<file path="config.mk">
export PLATFORM = ihp-sg13g2
export DESIGN_NAME = jpeg_bit_window
export DESIGN_NICKNAME = d
export VERILOG_FILES = /design/src/rtl/jpeg_bit_window.sv
export SDC_FILE = /design/constraint.sdc
export NUM_CORES = 1
export LEC_CHECK = 0
export CAP_MARGIN = 15
export CORE_UTILIZATION = 45
export CTS_CLUSTER_SIZE = 7
export DETAILED_ROUTE_END_ITERATION = 8
export DONT_BUFFER_PORTS = 1
export GPL_ROUTABILITY_DRIVEN = 0
export PLACE_DENSITY = 0.63
export SYNTH_ARGS = -nofsm -noshare
export SYNTH_HDL_FRONTEND = slang
export SYNTH_SLANG_ARGS = --single-unit
</file>
<file path="constraint.sdc">
create_clock -name clk -period 3.3 [get_ports clk]
set_clock_uncertainty 0.15 [all_clocks]
set_input_delay 0.165 -clock clk [delete_from_list [all_inputs] [get_ports clk]]
set_output_delay 0.165 -clock clk [all_outputs]
set_load 0.02 [all_outputs]
</file>
<file path="src/rtl/jpeg_bit_window.sv">
// Byte-to-bit window: loads one byte per cycle into a 128-bit MSB-first buffer and removes 0xFF00 stuffing.
// Latency 1 cycle byte-to-window; in_ready drops above 120 valid bits or after EOF, and the source holds the byte.
module jpeg_bit_window #(
    parameter int BUF_W = 128
) (
    input  logic        clk,
    input  logic        rst,
    input  logic [7:0]  in_byte,
    input  logic        in_valid,
    input  logic        in_last,
    output logic        in_ready,
    input  logic        unstuff_en,
    input  logic        shift_en,
    input  logic [6:0]  shift_len,
    input  logic        align_en,
    output logic [63:0] bit_out,
    output logic        bit_avali,
    output logic [7:0]  bit_count,
    output logic        marker_hit,
    output logic        drained
);

    logic [BUF_W-1:0] buf_q, buf_d;
    logic [BUF_W-1:0] byte_ext;
    logic [7:0]       count_q, count_d;
    logic             ff_prev_q, ff_prev_d;
    logic             eof_q, eof_d;
    logic             marker_q, marker_d;
    logic             take, drop, load;
    logic [7:0]       len_sat, s;

    always_comb begin
        in_ready  = !rst && !eof_q && (count_q <= 8'd120);
        bit_avali = (count_q >= 8'd64) || (eof_q && (count_q != 8'd0));
        take      = in_valid && in_ready;
        drop      = take && unstuff_en && ff_prev_q && (in_byte == 8'h00);
        load      = take && !drop;

        len_sat = ({1'b0, shift_len} > 8'd64) ? 8'd64 : {1'b0, shift_len};
        s       = 8'd0;
        if (shift_en && bit_avali) begin
            s = (len_sat < count_q) ? len_sat : count_q;
        end else if (align_en) begin
            s = {5'b0, count_q[2:0]};
        end

        // New byte lands directly below the bits that survive this cycle's consume.
        byte_ext = {in_byte, {(BUF_W-8){1'b0}}};
        buf_d    = buf_q << s;
        if (load) begin
            buf_d = buf_d | (byte_ext >> (count_q - s));
        end
        count_d = count_q - s + (load ? 8'd8 : 8'd0);

        ff_prev_d = ff_prev_q;
        marker_d  = 1'b0;
        if (take) begin
            if (unstuff_en) begin
                marker_d  = ff_prev_q && (in_byte != 8'h00) && (in_byte != 8'hFF);
                ff_prev_d = (in_byte == 8'hFF);
            end else begin
                ff_prev_d = 1'b0;
            end
        end
        eof_d = eof_q || (take && in_last);
    end

    always_ff @(posedge clk) begin
        if (rst) begin
            buf_q     <= '0;
            count_q   <= 8'd0;
            ff_prev_q <= 1'b0;
            eof_q     <= 1'b0;
            marker_q  <= 1'b0;
        end else begin
            buf_q     <= buf_d;
            count_q   <= count_d;
            ff_prev_q <= ff_prev_d;
            eof_q     <= eof_d;
            marker_q  <= marker_d;
        end
    end

    assign bit_out    = buf_q[BUF_W-1 -: 64];
    assign bit_count  = count_q;
    assign marker_hit = marker_q;
    assign drained    = eof_q && (count_q == 8'd0);

endmodule

</file>
==> run summary, run 1 <==
## Status
* outcome: finished with violations
* violations in the final reports: negative hold slack, max-fanout violations

## Synth
* flip-flop cell with the highest count after synthesis: dfrbpq_1
* most used standard cells in the synthesized netlist: buf_1, mux4_1, mux2_1, nor2_1, a21oi_1
* top cell type's share of synthesized area: 0.223
* library cell occupying the most area in the post-synthesis netlist: mux4_1
* mean instance size in the synthesized netlist: 15.2 um2
* Synth Cell Area: 39,700 um2
* register bit total from synthesis: 139
* warning count from the yosys run: 1
* post-synthesis cell type count: 42
* top post-synthesis cells by area: mux4_1, dfrbpq_1, mux2_1
* library cell with the highest instance count after synthesis: buf_1
* number of standard cells after synthesis: 2,623
* part of the Yosys area used for sequential elements: 0.171

## Layout
* share of post-route cells with drive strength above 1: 0.0912
* final non-filler cell total: 2,875
* finished layout cell area: 42,600 um2
* net total in the final layout: 2,886
* area added between synthesis and finish: 7.05%

## Drt
* average via count per standard cell: 8.48
* 1st-iter DRT viols: 3,357
* per-cell routed wire length: 49.1 um
* via count of the routed design: 24,400
* DRC violation count after routing: 0
* length of the first detailed-routing pass in iterations: 5
* final routed wirelength across all metal layers: 141,000 um
* DRT antenna net count: 0

## Setup path
* slowest cell on the critical path: mux4_1
* worst-case register-to-register setup slack: 20 ps
* Setup crit end kind: register
* Critical Path Fanout Max: 8
* CP startpoint kind: register
* data required time of the worst path: 3340 ps
* critical path data arrival time: 3310 ps
* worst reg-to-reg path cell count: 16
* terminus of the critical flop-to-flop path: buf_q[99]$_SDFF_PP0_
* cell chain of the critical path: nor4_2 > a221oi_1 > buf_2 > buf_4 > nor3_2 > a21oi_2 > nand2_2 > buf_8 > buf_2 > buf_1 > mux4_1 > and2_1 > a21o_1 > a221oi_1 > a22oi_1 > a21o_1
* r2r startpoint: bit_count[6]$_SDFF_PP0_
* Worst Setup Path Type: register to register
* slowest stage delay, CP: 370 ps

## Placed design
* DP HPWL: 116,000 um
* total placed instance area: 39,400 um2
* number of placed cells counting well taps: 2,751
* port bufs: 0

## Floorplanning
* die span in x: 332 um
* effective utilization at floorplan: 0.454
* area of the die: 110,000 um2
* num rows: 78
* IO Count: 98
* Tap Cells: 0
* Chip Height: 332 um
* area of the core: 87,500 um2

## Worst hold path
* path class of the lowest-slack min-delay path: input port to register
* Hold Path Depth: 3
* Worst Hold Launch: rst
* end point of the worst hold path: buf_q[115]$_SDFF_PP0_

## Pwr
* Pwr Total: 5.64 mW
* PwrDens: 132 nW/um2
* static power due to leakage: 3030 nW
* largest voltage drop on the vdd net: 3.10 mV

## Clocking
* clock latency of the later-clocked register in the worst-skew pair: 310 ps
* clock-pin slew on the worst setup and hold paths: 20 ps
* number of buffers created by CTS: 49
* root buffer cell: buf_16
* H-Tree Depth: 5
* clock buffer depth: 3
* clock tree from TritonCTS: done
* total number of clock tree sinks: 139

## Flow run
* # Max-Cap Violations: 0

## Timing
* worst slew pin tran: 684 ps
* portion of the clock cycle consumed by the worst path in the final layout: 0.993
* pins over their fanout limit: 4
* Final Hold Slack: -31.7 ps
* Max-slew headroom: 0.727
* Highest Clock Rate: 305 MHz
* Final Hold Vio Count: 2
* final critical-path required period: 3280 ps
* endpoints failing setup: 0
* Slew Limit Fails: 0
* setup TNS: 0 ps

## GRT
* maximum number of pins on one net before global-route repair: 97
* Congestion Overflow GR: 0
* Total GRT Usage: 0.159
* wire length of the first global-routing pass: 194,000 um
* vias in the first global route: 22,500
* initial antenna violation count: 2

[sequential cells by signal, indices dropped and copies added (netlist names)]
| name | cells |
|---|---|
| buf_q | 128 |
| bit_count | 8 |
| eof_q | 1 |
| ff_prev_q | 1 |
| marker_hit | 1 |
[metrics by stage]
step,utilization,setup slack [ps]
finish,0.487,23.7
global route,0.486,-26.5
CTS,0.481,3.35
detailed placement,0.450,-89.3
global placement,0.450,152
floorplan,-,796
[layout by cell type (no fill, tap or decap), types with 102 or more instances in the layout]
cell and n:
buf_2 102, mux2_1 217, a221oi_1 117, o21ai_1 151
tiehi 139, inv_1 113, a21oi_1 161, nor2_1 191
nand2_1 158, buf_1 378, mux4_1 233, a22oi_1 159
dfrbpq_1 139
[per-layer routing]
layer / wire length [um] / track usage / up-vias / share of wire
Metal2: 55200 / 0.350 / 11600 / 0.39
Metal3: 63600 / 0.260 / 2218 / 0.45
Metal5: 3060 / 0.00570 / - / 0.022
Metal1: - / - / 10300 / -
Metal4: 19500 / 0.0307 / 213 / 0.14
[cell type report]
class                      instances  area (um2)
fill                            5165       44900
multi-input combinational       1876       26700
sequential                       139        6810
timing repair buffer             556        5130
clock buffer                      49        2220
tie                              139        1010
inverter                         103         562
clock inverter                    11        59.9
antenna                            2        10.9
[cell families after synthesis]
group	count (synthesis)	synth area share
other cells	1	0.000183
buf+inv	607	0.157
mux	452	0.323
flops	139	0.171
simple gates	771	0.169
compound gates	645	0.176
xor+xnor	8	0.00292
[what timing repair did]
| item | 4_1_cts | 5_1_grt |
|---|---|---|
| hold buffers | 24 | 6 |
| endpoints found under the setup margin | 4 | 53 |
| hold endpoints to repair | 68 | 11 |
| gates resized for setup | 1 | 35 |
| setup buffers | 1 | 31 |
| pin swaps | 2 | 18 |
[worst max-delay path: cells and delay by family, from the launching register on]
family,cells,cell delay (ps)
buf+inv,5,800
mux,1,370
flops,1,230
simple gates,4,620
compound gates,6,1000
[worst max path at each step]
stage	startpoint	endpoint	slack (ps)	depth (start not counted)
global route	bit_count[7]$_SDFF_PP0_	buf_q[59]$_SDFF_PP0_	-30	15
CTS	bit_count[7]$_SDFF_PP0_	buf_q[24]$_SDFF_PP0_	3	16
global placement	bit_count[7]$_SDFF_PP0_	buf_q[59]$_SDFF_PP0_	150	14
floorplan	bit_count[6]$_SDFF_PP0_	buf_q[106]$_SDFF_PP0_	800	19
detailed placement	bit_count[5]$_SDFF_PP0_	buf_q[114]$_SDFF_PP0_	-90	16
finish	bit_count[6]$_SDFF_PP0_	buf_q[99]$_SDFF_PP0_	20	16
[power breakdown]
group          internal [mW]  switching [mW]
registers               2.31          0.0262
logic                  0.113           0.207
clock network           2.16           0.820
total                   4.58            1.05
Note: power is estimated with default switching activity, not from simulation.
==> inputs of run 2 (changes only) <==
--- a/config.mk
+++ b/config.mk
@@ -11,7 +11,6 @@
 export DETAILED_ROUTE_END_ITERATION = 8
 export DONT_BUFFER_PORTS = 1
 export GPL_ROUTABILITY_DRIVEN = 0
-export PLACE_DENSITY = 0.63
 export SYNTH_ARGS = -nofsm -noshare
 export SYNTH_HDL_FRONTEND = slang
 export SYNTH_SLANG_ARGS = --single-unit
==> run summary, run 2 (same netlist as run 1, synthesis figures left out) <==
## Timing
* endpoints failing setup: 0, unchanged
* portion of the clock cycle consumed by the worst path in the final layout: 0.985, -0.00829
* Final Hold Slack: 55.1 ps, +86.7 ps
* Final Hold Vio Count: 0, -2
* final critical-path required period: 3250 ps, -27.4 ps
* Slew Limit Fails: 0, unchanged
* pins over their fanout limit: 1, -3
* Highest Clock Rate: 308 MHz, +0.84%
* worst slew pin tran: 861 ps, +177 ps
* Max-slew headroom: 0.657, -0.0705

## Placed design
* total placed instance area: 39,500 um2, +0.27%
* port bufs: 0, unchanged
* DP HPWL: 115,000 um, -0.44%

## Floorplanning
* effective utilization at floorplan: 0.454, unchanged
* area of the core: 87,500 um2, unchanged
* Chip Height: 332 um, unchanged
* num rows: 78, unchanged
* Tap Cells: 0, unchanged
* area of the die: 110,000 um2, unchanged
* IO Count: 98, unchanged
* die span in x: 332 um, unchanged

## Worst hold path
* path class of the lowest-slack min-delay path: input port to register

## Pwr
* PwrDens: 134 nW/um2, +0.81%
* static power due to leakage: 3030 nW, about the same
* largest voltage drop on the vdd net: 6.49 mV, +110%

## GRT
* maximum number of pins on one net before global-route repair: 63, -35%
* Congestion Overflow GR: 0, unchanged
* Total GRT Usage: 0.159, +0.000212
* initial antenna violation count: 0, -2
* vias in the first global route: 22,500, -0.18%
* wire length of the first global-routing pass: 195,000 um, +0.39%

## Setup path
* Worst Setup Path Type: register to register
* critical path data arrival time: 3200 ps, -110 ps
* slowest stage delay, CP: 380 ps, about the same
* Critical Path Fanout Max: 8, unchanged
* CP startpoint kind: register
* CP delay by family, top: compound AO/OA/AOI/OAI gates
* cell chain of the critical path: buf_2 > nand2b_1 > o21ai_1 > a21o_1 > a21oi_2 > buf_1 > buf_2 > buf_1 > nor3_1 > a221oi_1 > mux4_1 > mux2_1 > nor3_1 > a221oi_1 > or2_1 > nand4_1
* data required time of the worst path: 3250 ps, -90 ps
* slowest cell on the critical path: mux4_1
* Setup crit end kind: register
* Critical path buffers and inverters: 4, -1

## Clocking
* H-Tree Depth: 5, unchanged
* clock buffer depth: 3, unchanged
* clock-pin slew on the worst setup and hold paths: 20 ps, about the same
* clock tree from TritonCTS: done
* root buffer cell: buf_16
* number of buffers created by CTS: 49, unchanged
* clock latency of the later-clocked register in the worst-skew pair: 310 ps, about the same
* total number of clock tree sinks: 139, unchanged

## Status
* outcome: finished with violations
* violations in the final reports: max-fanout violations

## Drt
* average via count per standard cell: 8.46, -0.20%
* per-cell routed wire length: 48.7 um, -1.0%
* DRT antenna net count: 0, unchanged
* via count of the routed design: 24,600, +0.91%
* final routed wirelength across all metal layers: 141,000 um, about the same
* length of the first detailed-routing pass in iterations: 5, unchanged
* 1st-iter DRT viols: 3,240, -3.5%
* DRC violation count after routing: 0, unchanged

## Layout
* net total in the final layout: 2,920, +1.2%
* area added between synthesis and finish: 6.61%
* core occupancy in the finished layout: 0.485, -0.00197
* share of post-route cells with drive strength above 1: 0.0846, -0.00657
* antenna diode count: 0, -2
* max FFs per register: 128, unchanged
* register with the most flip-flops: buf_q
* commonest non-fill, non-tap cell in the layout: buf_1
* finished layout cell area: 42,400 um2, -0.41%
* highest-count cells in the layout ignoring fill and taps: buf_1, mux4_1, mux2_1

## Flow run
* # Max-Cap Violations: 0, unchanged

## run 2: changes by cell type in the layout (fill, tap and decap cells not counted), sizes merged
cell         delta
buf            +53
dlygate4sd3    -19
antennanp       -2
## run 2: through the flow
| stage | power (mW) | setup slack (ps) | TNS (ps) | cells |
|---|---|---|---|---|
| floorplan | 2.58 | 796 | 0 | 2761 |
| CTS | 5.62 | 7.83 | 0 | 2862 |
| global route | 5.76 | -20.0 | -23.8 | 2907 |
| global placement | 2.62 | 9.08 | 0 | 2790 |
| detailed placement | 2.63 | -28.0 | -30.2 | 2791 |
| finish | 5.66 | 51.0 | 0 | 2907 |
## run 2: where the power goes
group / internal, mW / switching, mW
registers: 2.31 / 0.0270
clock network: 2.16 / 0.838
logic: 0.110 / 0.214
total: 4.58 / 1.08
## run 2: tightest hold or removal path: stages
cell	delay (ps)
nor2_1	30
buf_1	150
a21o_1	130
## run 2: final timing paths
| path | start | to | slack, ps | cells after the start |
|---|---|---|---|---|
| setup / recovery | bit_count[6]$_SDFF_PP0_ | buf_q[106]$_SDFF_PP0_ | 50 | 16 |
| hold / removal | rst | buf_q[48]$_SDFF_PP0_ | 60 | 3 |
| hold reg to reg | eof_q$_SDFF_PP0_ | eof_q$_SDFF_PP0_ | 220 | 2 |
| setup reg to reg | bit_count[6]$_SDFF_PP0_ | buf_q[106]$_SDFF_PP0_ | 50 | 16 |
## run 2: area by class of cell
class,count,area [um2]
Fill cell,5167,45100
Multi-Input combinational cell,1876,26700
Sequential cell,139,6810
Timing Repair Buffer,590,5000
Clock buffer,49,2220
Tie cell,139,1010
Inverter,103,562
Clock inverter,11,59.9
## run 2: what timing repair did
action / in CTS / in global routing
gates resized for setup: 1 / 11
hold buffers: 9 / 2
setup endpoints to repair: 3 / 54
hold endpoints to repair: 63 / 1
pin swaps: 1 / 13
setup buffers: 2 / 28
## run 2: layer usage
metal   wire, um  GRT usage  part of all wire  up-vias
Metal1         -          -                 -    10400
Metal2     52300      0.337              0.37    11600
Metal4     21800     0.0406              0.15      289
Metal3     63600      0.262              0.45     2384
Metal5      3680    0.00724             0.026        -
==> inputs of run 3 (changes only) <==
--- a/config.mk
+++ b/config.mk
@@ -11,6 +11,7 @@
 export DETAILED_ROUTE_END_ITERATION = 8
 export DONT_BUFFER_PORTS = 1
 export GPL_ROUTABILITY_DRIVEN = 0
+export PLACE_DENSITY = 0.68
 export SYNTH_ARGS = -nofsm -noshare
 export SYNTH_HDL_FRONTEND = slang
 export SYNTH_SLANG_ARGS = --single-unit
==> constraint.sdc (replaced) <==
create_clock -name clk -period 4.2 [get_ports clk]
set_clock_uncertainty 0.15 [all_clocks]
set_input_delay 0.21 -clock clk [delete_from_list [all_inputs] [get_ports clk]]
set_output_delay 0.21 -clock clk [all_outputs]
set_load 0.02 [all_outputs]
==> run summary, run 3 (same netlist as run 1, synthesis figures left out) <==
## Timing
* final critical-path required period: 4020 ps, +774 ps
* unrepaired setup endpoints after global routing: no
* setup TNS: 0 ps, unchanged
* Highest Clock Rate: 249 MHz, -19%
* endpoints failing setup: 0, unchanged
* Slew Limit Fails: 0, unchanged
* Final WS setup: 177 ps, +126 ps
* worst slew pin tran: 950 ps, +89.1 ps
* portion of the clock cycle consumed by the worst path in the final layout: 0.958, -0.0268
* Max-slew headroom: 0.621, -0.0355
* pins over their fanout limit: 1, unchanged
* Final Hold Slack: 33.2 ps, -21.9 ps
* Final Hold Vio Count: 0, unchanged

## Layout
* final non-filler cell total: 2,716, -6.6%
* finished layout cell area: 40,600 um2, -4.2%
* core occupancy in the finished layout: 0.464, -0.0201
* max FFs per register: 128, unchanged
* share of post-route cells with drive strength above 1: 0.0549, -0.0297
* sequential cell area in the final layout: 6810 um2, unchanged
* count of filler cells inserted in the layout: 5,156, -0.21%
* area used by multi-input combinational logic: 26,700 um2, -0.11%
* highest-count cells in the layout ignoring fill and taps: buf_1, mux4_1, mux2_1
* net total in the final layout: 2,728, -6.6%
* area added between synthesis and finish: 2.18%
* register with the most flip-flops: buf_q
* commonest non-fill, non-tap cell in the layout: buf_1

## Setup path
* slowest cell on the critical path: nor2_1
* Critical path buffers and inverters: 2, -2
* cell chain of the critical path: nor4_2 > a221oi_1 > buf_1 > nand2b_1 > a221oi_1 > a21oi_2 > xnor2_1 > nand4_1 > nor2_1 > buf_1 > nand2_1 > nand2_1
* slowest stage delay, CP: 530 ps, +150 ps
* CP startpoint kind: register
* critical path data arrival time: 4020 ps, +820 ps
* Setup crit end kind: register
* Worst Setup Path Type: register to register
* Critical Path Fanout Max: 8, unchanged
* data required time of the worst path: 4200 ps, +950 ps
* CP delay by family, top: simple AND/OR/NAND/NOR gates

## Clocking
* H-Tree Depth: 5, unchanged
* clock-pin slew on the worst setup and hold paths: 20 ps, about the same
* root buffer cell: buf_16
* post-cts resize count: 0, -1
* total number of clock tree sinks: 139, unchanged
* clock latency of the later-clocked register in the worst-skew pair: 320 ps, about the same
* number of setup buffers added after CTS: 0, -2
* clock tree from TritonCTS: done
* clock buffer depth: 3, unchanged
* number of buffers created by CTS: 49, unchanged
* CTS Hold Buffers Added: 9, unchanged

## Drt
* routed wl Metal3: 61,600 um, -3.1%
* DRC violation count after routing: 0, unchanged
* via count of the routed design: 24,200, -1.5%
* Metal2 Wirelength: 51,500 um, -1.5%
* 1st-iter DRT viols: 3,375, +4.2%
* average via count per standard cell: 8.92, +5.4%
* Metal4 WL: 20,800 um, -4.6%
* final routed wirelength across all metal layers: 138,000 um, -2.3%
* length of the first detailed-routing pass in iterations: 6, +1
* DRT antenna net count: 0, unchanged
* per-cell routed wire length: 50.9 um, +4.6%

## Pwr
* largest voltage drop on the vdd net: 7.68 mV, +18%
* Pwr Total: 4.45 mW, -21%
* static power due to leakage: 3130 nW, +3.3%
* PwrDens: 110 nW/um2, -18%

## GRT
* initial antenna violation count: 1, +1
* Congestion Overflow GR: 0, unchanged
* vias in the first global route: 22,400, -0.20%
* Total GRT Usage: 0.157, -0.00265
* wire length of the first global-routing pass: 192,000 um, -1.4%
* maximum number of pins on one net before global-route repair: 57, -9.5%

## Floorplanning
* IO Count: 98, unchanged
* area of the core: 87,500 um2, unchanged
* effective utilization at floorplan: 0.454, unchanged
* Chip Height: 332 um, unchanged
* die span in x: 332 um, unchanged
* Tap Cells: 0, unchanged
* area of the die: 110,000 um2, unchanged
* num rows: 78, unchanged

## Worst hold path
* path class of the lowest-slack min-delay path: input port to register

## Placed design
* DP HPWL: 112,000 um, -3.0%
* number of placed cells counting well taps: 2,631, -5.7%
* placement-stage worst setup slack: 407 ps, +435 ps
* total placed instance area: 38,100 um2, -3.7%
* port bufs: 0, unchanged

## Flow run
* # Max-Cap Violations: 0, unchanged

## Status
* outcome: finished with violations
* violations in the final reports: max-fanout violations

==> run 3: changes by cell type in the layout (fill, tap and decap cells not counted), sizes merged <==
cell,delta
buf,-192
antennanp,+1
==> run 3: per-layer routing <==
| layer | track usage | up-vias | share of wire |
|---|---|---|---|
| Metal1 | - | 10000 | - |
| Metal2 | 0.336 | 11400 | 0.37 |
| Metal3 | 0.256 | 2500 | 0.45 |
| Metal4 | 0.0345 | 307 | 0.15 |
| Metal5 | 0.00919 | - | 0.031 |
==> run 3: worst paths after layout <==
check | start | end | slack (ps) | depth (start not counted)
setup / recovery | bit_count[4]$_SDFF_PP0_ | buf_q[56]$_SDFF_PP0_ | 180 | 12
hold / removal | rst | marker_hit$_SDFF_PP0_ | 30 | 3
setup reg to reg | bit_count[4]$_SDFF_PP0_ | buf_q[56]$_SDFF_PP0_ | 180 | 12
hold reg to reg | eof_q$_SDFF_PP0_ | eof_q$_SDFF_PP0_ | 200 | 2
==> run 3: power by group <==
group,switching [mW],total (mW),internal (mW)
combinational,0.168,0.250,0.0814
clock,0.666,2.37,1.70
sequential,0.0216,1.83,1.81
==> run 3: worst reg2reg max path, delay by kind of cell (launching register included) <==
family / cells / stage delay [ps]
and+or+nand+nor: 6 / 1730
AOI/OAI and AO/OA: 3 / 720
buffers and inverters: 2 / 520
xor gates and xnor gates: 1 / 450
DFF: 1 / 330
==> run 3: area by class of cell <==
type	count	share of cell area
antenna	1	0.000134
inverter	103	0.0138
sequential	139	0.168
tie	139	0.0248
timing repair buffer	398	0.0803
clock buffer	49	0.0547
clock inverter	11	0.00147
multi-input combinational	1876	0.657
